**src/rtl/inst_mem_loader.sv**
```systemverilog
// inst_mem_loader: loads a length-prefixed byte stream into instruction memory as little-endian words,
// holding the CPU in reset until the load completes.
module inst_mem_loader #(
    parameter int ADDR_W = 6,
    parameter int CNT_W  = 16
) (
    input  logic              clk,
    input  logic              rst,
    input  logic [7:0]        in_data,
    input  logic              in_valid,
    output logic              in_ready,
    input  logic              start,
    output logic              wr_en,
    output logic [ADDR_W-1:0] wr_addr,
    output logic [31:0]       wr_data,
    output logic              cpu_hold,
    output logic              done,
    output logic              err,
    output logic [CNT_W-1:0]  words_loaded
);
    localparam int DEPTH = 1 << ADDR_W;
    typedef enum logic [2:0] {HDR_LO, HDR_HI, DATA, DONE, ERR} state_t;
    state_t            state, state_nx;
    logic [CNT_W-1:0]  count, hdr, wl_nx;
    logic [1:0]        idx;
    logic [23:0]       word;
    logic [ADDR_W-1:0] addr;
    logic              acc, restart;
    always_comb begin
        in_ready = state == HDR_LO || state == HDR_HI || state == DATA;
        acc      = in_valid && in_ready;
        restart  = start && (state == DONE || state == ERR);
        hdr      = CNT_W'({in_data, count[7:0]});
        wl_nx    = words_loaded + CNT_W'(1);
        done     = state == DONE;
        err      = state == ERR;
        cpu_hold = state != DONE;
        state_nx = state;
        case (state)
            HDR_LO:  state_nx = acc ? HDR_HI : HDR_LO;
            HDR_HI:  state_nx = !acc ? HDR_HI : hdr == '0 ? DONE : hdr > CNT_W'(DEPTH) ? ERR : DATA;
            DATA:    state_nx = acc && idx == 2'd3 && wl_nx == count ? DONE : DATA;
            default: state_nx = restart ? HDR_LO : state;
        endcase
    end
    always_ff @(posedge clk or posedge rst) begin
        if (rst) state <= HDR_LO;
        else     state <= state_nx;
    end
    // Bytes shift in from the top so the first three land in word[7:0..23:16] by byte 3.
    always_ff @(posedge clk or posedge rst) begin
        if (rst) begin
            count        <= '0;
            idx          <= '0;
            word         <= '0;
            addr         <= '0;
            wr_en        <= 1'b0;
            wr_addr      <= '0;
            wr_data      <= '0;
            words_loaded <= '0;
        end else begin
            wr_en <= 1'b0;
            if (restart) begin
                idx          <= '0;
                addr         <= '0;
                words_loaded <= '0;
            end
            if (acc && state == HDR_LO) count <= {count[CNT_W-1:8], in_data};
            if (acc && state == HDR_HI) begin
                count <= hdr;
                idx   <= '0;
                addr  <= '0;
            end
            if (acc && state == DATA) begin
                idx  <= idx + 2'd1;
                word <= {in_data, word[23:8]};
                if (idx == 2'd3) begin
                    wr_en        <= 1'b1;
                    wr_addr      <= addr;
                    wr_data      <= {in_data, word};
                    addr         <= addr + ADDR_W'(1);
                    words_loaded <= wl_nx;
                end
            end
        end
    end
endmodule

```
**config.mk**
```make
export PLATFORM = asap7
export DESIGN_NAME = inst_mem_loader
export DESIGN_NICKNAME = d
export VERILOG_FILES = /design/src/rtl/inst_mem_loader.sv
export SDC_FILE = /design/constraint.sdc
export NUM_CORES = 1
export LEC_CHECK = 0
export BUFFER_PORTS_ARGS = -buffer_cell BUFx2_ASAP7_75t_R
export CORE_MARGIN = 0.75
export CORE_UTILIZATION = 40
export CORNER = WC
export CTS_CLUSTER_SIZE = 14
export DETAILED_ROUTE_END_ITERATION = 8
export PLACE_DENSITY_LB_ADDON = 0.2
export SLEW_MARGIN = 30
export SYNTH_ARGS = -nofsm -noshare
export SYNTH_HDL_FRONTEND = slang
export SYNTH_SLANG_ARGS = --single-unit
```
**constraint.sdc**
```tcl
# times in ps, capacitances in fF
create_clock -name clk -period 560 [get_ports clk]
set_input_delay 112 -clock clk [delete_from_list [all_inputs] [get_ports clk]]
set_output_delay 112 -clock clk [all_outputs]
set_load 5 [all_outputs]
```
==> impl_metrics.ini, run 1 <==
[run_status]
status = finished, final reports clean

[clock_network]
cts_tree = built
cts_made_buffers = 9
post-cts-setup-buffer-count = 0
clk_pin_slew_ps = 51
clock_path_buffers = 2
post_cts_resize_count = 0
cts_sinks = 106
clock_latency_ps = 102
htreeDepth = 3
cts_hold_buffers = 0
cts-root-buf = BUFx4

[worst_setup_path]
r2r.worst_path.cells = 6
critPathKind = flop to flop
cp-end-kind = flop
cp_slowest_cell = DFFASRHQNx1
crit_path_max_incr_delay_ps = 121
reg2reg_to = state[0]
cp.required_ps = 634
rrSetupSlack_ps = 52
path_cells = OR5x1, OR2x2, OR4x1, XNOR2x2, AND4x1, AO31x2
crit_path_start = words_loaded[2]
start_kind = flop
worstReg2RegStart = words_loaded[2]
cp_max_fo = 5
crit_arrival_ps = 582

[layout]
design_area_um2 = 94.3
antennaDiodeCount = 0
drive_gt1_share_pct = 35.2
nFillCells = 1046
multi_input_area_um2 = 32.9
area_growth_pct = 18.3
fin_nets = 725
seq_area_um2 = 40.2
final_cell_mix = 106 x DFFASRHQNx1, 106 x TIEHIx1, 83 x BUFx2, 73 x OA21x2, 72 x INVx1

[timing]
max_freq_ghz = 1.97
finalCriticalPeriod_ps = 508
clock_skew_ps = 8.63
rsz0062_at_grt = false
relSlewSlack_pct = 34.5
fin_setup_tns_ps = 0
post-route-period-util_pct = 90.7
setup_viol_count_final = 0
tightest_slew_ps = 210
hold_viol = 0
drv_slew = 0
timing.hold.ws_ps = 10.7

[floorplan]
start_util_pct = 40.3
die_w_um = 15.6
fp.coreArea_um2 = 198
floorplan.rows = 52
fp.dieH_um = 15.6
dieArea_um2 = 244
io_pins = 71

[global_route]
grt_pass1_wl_um = 2490
grt_max_degree = 55
grt_overflow_total = 0
grt_pass1_vias = 4925
grt_usage_pct = 7.95

[detailed_routing]
num_vias = 5289
routed_wl_um = 1540
dr.pass1.iters = 3
ant_nets = 0
drt_iter0_markers = 97
via_per_inst = 6.43
drc = 0
avgRoutedWirePerCell_um = 1.88

[power]
p_leak_nw = 917
peakVddDrop_uv = 1700
power_density_nw_per_um2 = 5310

[synth]
synth_cell_type_count = 38
async_flop_share_pct = 100
syn-cell-area_um2 = 79.7
syn_avg_cell_area_um2 = 0.148
ys_warn_count = 1
postSynthCellCount = 537
ys_ff_latch = 106
yosysSeqAreaShare_pct = 50.4
synth_ff_type = DFFASRHQNx1

[placement]
port_buffers = 70
hpwl_um = 1110
gp_congestion = 0.534
place_area_um2 = 90.8

[job]
cap_viol_max_count = 0

[hold_path]
hold_class = input port to asynchronous set/reset pin
[stage by stage]
stage                     setup WS, ps  util (%)  power [mW]  instances
final                             52.4      47.6       0.501        822
after detailed placement          50.5      45.9       0.401        802
after CTS                         52.4      47.2       0.502        818
after global routing              40.4      47.6       0.521        822
after floorplan                   55.3         -       0.369        642
after global placement            53.8      45.9       0.399        802
[layout make-up]
class | instances | area share, %
Sequential cell | 106 | 42.6
Multi-Input combinational cell | 322 | 34.9
Timing Repair Buffer | 93 | 8.03
Tie cell | 106 | 4.92
Inverter | 75 | 3.59
Tap cell | 104 | 3.22
Clock inverter | 7 | 1.76
Clock buffer | 9 | 0.974
[flip-flops by register name (all words and copies together) (netlist names)]
signal	cells
idx	2
wr_data	32
word	24
words_loaded	16
state	3
addr	6
count	16
wr_en	1
wr_addr	6
[Yosys cell counts, types with 5 or more instances]
cell type    number  area (um^2)
DFFASRHQNx1     106         40.2
AO21x1           32         2.80
OA21x2           73         7.45
INVx1            73         3.19
OR3x1            18         1.57
OR2x2            13         1.14
AND4x1            5        0.510
AOI21x1          22         2.57
NOR2x1            7        0.612
OAI21x1          14         1.63
NAND2x1          60         5.25
BUFx2            18         1.31
XNOR2x2          18         2.89
AND2x2           24         2.10
AND3x1           10        0.875
BUFx3             8        0.700
[worst max-delay path by stage]
stage	end	depth (start not counted)	slack [ps]
final	state[0]	6	52
after global routing	cpu_hold	4	40
after CTS	cpu_hold	4	52
after detailed placement	addr[5]	8	51
after global placement	addr[5]	8	54
after floorplan	state[0]	7	55
[routing by layer]
| metal | routed length [um] | GRT usage (%) | up-vias |
|---|---|---|---|
| M1 | - | - | 1984 |
| M2 | 634 | 19.4 | 2996 |
| M3 | 725 | 14.9 | 256 |
| M4 | 124 | 2.05 | 53 |
| M5 | 58 | 2.86 | 0 |
| M6 | 0 | 0 | 0 |
| M7 | 0 | 0 | - |
[critical path: cells and delay by family (launching register included)]
| family | cells | cell delay [ps] |
|---|---|---|
| xor gates and xnor gates | 1 | 51 |
| DFF | 1 | 121 |
| and+or+nand+nor | 4 | 276 |
| AOI/OAI and AO/OA | 1 | 32 |
[power breakdown]
group / switching (mW) / internal [mW]
clock: 0.0695 / 0.0325
sequential: 0.0247 / 0.179
combinational: 0.0963 / 0.0980
total: 0.190 / 0.309
[cell families after synthesis]
group,after synthesis,share of synthesized area (%)
adders and majority gates,1,0.165
buffers and inverters,108,8.25
AOI/OAI and AO/OA,152,20.1
and+or+nand+nor,151,17.4
other,1,0.0549
DFF,106,50.4
xor gates and xnor gates,18,3.62
Note: power is estimated with default switching activity, not from simulation.
==> inputs of run 2 (changes only) <==
--- a/config.mk
+++ b/config.mk
@@ -5,9 +5,9 @@
 export SDC_FILE = /design/constraint.sdc
 export NUM_CORES = 1
 export LEC_CHECK = 0
-export BUFFER_PORTS_ARGS = -buffer_cell BUFx2_ASAP7_75t_R
+export BUFFER_PORTS_ARGS = -buffer_cell BUFx3_ASAP7_75t_R
 export CORE_MARGIN = 0.75
-export CORE_UTILIZATION = 40
+export CORE_UTILIZATION = 53
 export CORNER = WC
 export CTS_CLUSTER_SIZE = 14
 export DETAILED_ROUTE_END_ITERATION = 8
==> impl_metrics.ini, run 2 (synthesis gave the netlist of run 1 again) <==
[worst_setup_path]
path_cells = OR5x1, OR2x2, OR4x1, XNOR2x2, AND4x1, AO31x2
cp_max_fo = 5
critical-path-top-delay-family = simple AND/OR/NAND/NOR gates
critPathKind = flop to flop
cp-end-kind = flop
cp_slowest_cell = DFFASRHQNx1
cp_num_buf_inv = 0
cp.required_ps = 632
start_kind = flop
crit_arrival_ps = 575
crit_path_max_incr_delay_ps = 121

[timing]
drv_slew = 0
clock_skew_ps = 9.08
tightest_slew_ps = 218
hold_viol = 0
setup_viol_count_final = 0
rsz0062_at_grt = false
max_freq_ghz = 1.99
post-route-period-util_pct = 89.7
timing.hold.ws_ps = 13.5
fin_setup_tns_ps = 0
finalCriticalPeriod_ps = 502
relSlewSlack_pct = 31.9

[floorplan]
dieArea_um2 = 189
die_w_um = 13.8
io_pins = 71
fp.dieH_um = 13.8
start_util_pct = 53.7
floorplan.rows = 45
fp.coreArea_um2 = 148

[detailed_routing]
drt_iter0_markers = 133
avgRoutedWirePerCell_um = 1.83
m3_length_um = 718
wl_m4_um = 141
num_vias = 5303
dr.pass1.iters = 4
drc = 0
wl_m2_um = 584
via_per_inst = 6.58
ant_nets = 0
routed_wl_um = 1480

[clock_network]
cts_sinks = 106
htreeDepth = 3
clk_pin_slew_ps = 48
cts_made_buffers = 9
post_cts_resize_count = 0
clock_latency_ps = 101
cts_hold_buffers = 0
clock_path_buffers = 2
cts_tree = built
cts-root-buf = BUFx4
post-cts-setup-buffer-count = 0

[job]
cap_viol_max_count = 0

[layout]
fin_nets = 723
reg.largest.list = wr_data x32, word x24
drive_gt1_share_pct = 35.1
largest_reg_flops = 32
area_growth_pct = 18.0
antennaDiodeCount = 0
final_cell_mix = 106 x DFFASRHQNx1, 106 x TIEHIx1, 73 x OA21x2, 73 x BUFx3, 72 x INVx1
top_register = wr_data

[power]
fin_total_pwr_mw = 0.502
p_leak_nw = 954
peakVddDrop_uv = 1740
power_density_nw_per_um2 = 5340

[global_route]
grt_max_degree = 64
grt_pass1_vias = 5007
grt_overflow_total = 0
grt_pass1_wl_um = 2470
grt_usage_pct = 10.0

[hold_path]
hold_class = input port to asynchronous set/reset pin

[placement]
gp_congestion = 0.554
hpwl_um = 1070
port_buffers = 70

[run_status]
status = finished, final reports clean
## run 2: metrics by stage
stage | cells | instance area (um^2) | utilization (%) | worst slack [ps]
after floorplan | 642 | 84.3 | - | 55.3
after global placement | 788 | 91.5 | 61.7 | 76.3
after detailed placement | 788 | 91.5 | 61.7 | 70.0
after CTS | 804 | 93.5 | 63.0 | 58.2
after global routing | 806 | 94.1 | 63.4 | 42.5
final | 806 | 94.1 | 63.4 | 57.6
## run 2: final timing paths
kind,slack (ps),start,end,cells after the start
max,58,words_loaded[2],state[0],6
min,14,rst,wr_addr[0],2
max reg2reg,58,words_loaded[2],state[0],6
min reg2reg,85,wr_addr[1],wr_addr[1],1
max in group asynchronous,396,rst,count[12],4
min in group clk,45,start,state[1],3
## run 2: layout make-up
type                            count  area, um^2
Multi-Input combinational cell    322        32.9
Tap cell                           90        2.62
Clock inverter                      5       0.729
Fill cell                         793        54.2
Sequential cell                   106        40.2
Tie cell                          106        4.64
Clock buffer                       11        1.30
Inverter                           75        3.38
Timing Repair Buffer               91        8.33
## run 2: worst register-to-register path: stages, from the launching register on
cell and delay, ps:
DFFASRHQNx1 121, OR5x1 96, OR2x2 52, OR4x1 75, XNOR2x2 50, AND4x1 50
AO31x2 33
## run 2: per-layer routing
metal  track usage (%)  share of wire [%]  vias to the layer above
M1                   -                  -                     1980
M2                25.2                 40                     2958
M3                19.0                 49                      317
M4                2.45                9.5                       48
M5                2.79                2.3                        0
M6                   0                  0                        0
M7                   0                  0                        -
## run 2: power breakdown
part | internal, mW | switching [mW] | leakage (nW)
logic | 0.102 | 0.0966 | 658
clock network | 0.0382 | 0.0613 | 31.4
registers | 0.179 | 0.0248 | 264
==> inputs of run 3 (changes only) <==
--- a/config.mk
+++ b/config.mk
@@ -11,7 +11,8 @@
 export CORNER = WC
 export CTS_CLUSTER_SIZE = 14
 export DETAILED_ROUTE_END_ITERATION = 8
-export PLACE_DENSITY_LB_ADDON = 0.2
+export GPL_ROUTABILITY_DRIVEN = 0
+export PLACE_DENSITY = 0.81
 export SLEW_MARGIN = 30
 export SYNTH_ARGS = -nofsm -noshare
 export SYNTH_HDL_FRONTEND = slang
==> impl_metrics.ini, run 3 (synthesis gave the netlist of run 1 again) <==
[detailed_routing]
drt_iter0_markers = 111
num_vias = 5375
routed_wl_um = 1490
wl_m2_um = 535
wl_m4_um = 153
ant_nets = 0
avgRoutedWirePerCell_um = 1.85
dr.pass1.iters = 4
via_per_inst = 6.66
drc = 0
m3_length_um = 764

[global_route]
grt_usage_pct = 9.81
grt_pass1_vias = 4926
grt_max_degree = 63
grt_pass1_wl_um = 2410
grt_overflow_total = 0

[timing]
max_freq_ghz = 1.97
tightest_slew_ps = 207
clock_skew_ps = 9.83
relSlewSlack_pct = 35.5
drv_slew = 0
setup_viol_count_final = 0
finalCriticalPeriod_ps = 509
hold_viol = 0
rsz0062_at_grt = false
post-route-period-util_pct = 90.9
fin_setup_tns_ps = 0
timing.hold.ws_ps = 5.86

[clock_network]
clock_path_buffers = 2
post_cts_resize_count = 0
htreeDepth = 3
post-cts-setup-buffer-count = 0
cts_sinks = 106
cts_made_buffers = 9
clk_pin_slew_ps = 51
cts_hold_buffers = 0
clock_latency_ps = 101
cts-root-buf = BUFx4
cts_tree = built

[floorplan]
io_pins = 71
dieArea_um2 = 189
fp.coreArea_um2 = 148
fp.dieH_um = 13.8
floorplan.rows = 45
start_util_pct = 53.7
die_w_um = 13.8

[layout]
final_cell_mix = 106 x DFFASRHQNx1, 106 x TIEHIx1, 75 x BUFx3, 73 x OA21x2, 72 x INVx1
nFillCells = 768
antennaDiodeCount = 0
multi_input_area_um2 = 32.9
seq_area_um2 = 40.2
top_register = wr_data
fin_nets = 724
reg.largest.list = wr_data x32, word x24
largest_reg_flops = 32
drive_gt1_share_pct = 35.1
area_growth_pct = 17.8

[run_status]
status = finished, final reports clean

[power]
power_density_nw_per_um2 = 5270
p_seq_share_pct = 41.3
switching_share_pct = 37.1
internal_power_mw = 0.310
power.switching_mw = 0.184
p_leak_nw = 947
p_clk_share_pct = 18.4
peakVddDrop_uv = 1860
comb_power_share_pct = 40.3

[worst_setup_path]
cp_slowest_cell = DFFASRHQNx1
start_kind = flop
crit_arrival_ps = 579
cp_max_fo = 5
path_cells = OR5x1, OR2x2, OR4x1, XNOR2x2, AND4x1, AO31x2
r2r.worst_path.cells = 6
cp-end-kind = flop
critPathKind = flop to flop
crit_path_max_incr_delay_ps = 119
cp.required_ps = 630

[placement]
port_buffers = 70
hpwl_um = 1080

[job]
cap_viol_max_count = 0

[hold_path]
hold_class = input port to asynchronous set/reset pin
-- run 3: changes by cell type in the layout (fill, tap and decap cells not counted), sizes merged --
cell	change
INV	+1
-- run 3: cell type report --
| type | instances | share of cell area [%] |
|---|---|---|
| inverter | 75 | 3.60 |
| clock inverter | 6 | 0.854 |
| timing repair buffer | 92 | 8.91 |
| tap | 90 | 2.80 |
| multi-input combinational | 322 | 35.0 |
| sequential | 106 | 42.8 |
| clock buffer | 10 | 1.06 |
| tie | 106 | 4.94 |
-- run 3: worst paths after layout --
| kind | from | endpoint | slack (ps) |
|---|---|---|---|
| worst min-delay path | rst | words_loaded[14] | 6 |
| max in group asynchronous | rst | wr_data[17] | 371 |
| worst max-delay path | words_loaded[2] | state[0] | 51 |
| worst min register to register | wr_addr[0] | wr_addr[0] | 85 |
| min in group clk | start | state[1] | 45 |
| worst max register to register | words_loaded[2] | state[0] | 51 |
-- run 3: routing by layer --
metal  share of wire, %  vias up  GRT usage (%)
M2                   36     2978           23.3
M5                  2.6        0           2.48
M6                    0        0              0
M7                    0        -              0
M4                   10       51           2.68
M3                   51      364           19.7
M1                    -     1982              -
-- run 3: power groups by stage --
stage / Combinational (mW) / Sequential [mW] / Clock, mW
after floorplan: 0.162 / 0.208 / 0
after global placement: 0.194 / 0.208 / 0
after detailed placement: 0.197 / 0.209 / 0
after CTS: 0.197 / 0.204 / 0.0914
after global routing: 0.208 / 0.206 / 0.0963
final: 0.199 / 0.204 / 0.0910
-- run 3: critical path, delay by kind of cell, from the launching register on --
kind | cells | cell delay [ps]
AND/OR/NAND/NOR | 4 | 277
XOR/XNOR | 1 | 50
AO/OA/AOI/OAI | 1 | 33
flip-flops | 1 | 119
-- run 3: metrics by stage --
stage	instances	instance area, um^2	util, %	setup slack, ps	total power, mW
floorplan	642	84.3	-	55.3	0.369
finish	807	93.9	63.3	51.1	0.495
CTS	805	93.2	62.9	55.3	0.493
detailed placement	789	91.4	61.7	68.3	0.406
global placement	789	91.4	61.7	72.6	0.402
global route	807	93.9	63.3	43.4	0.511
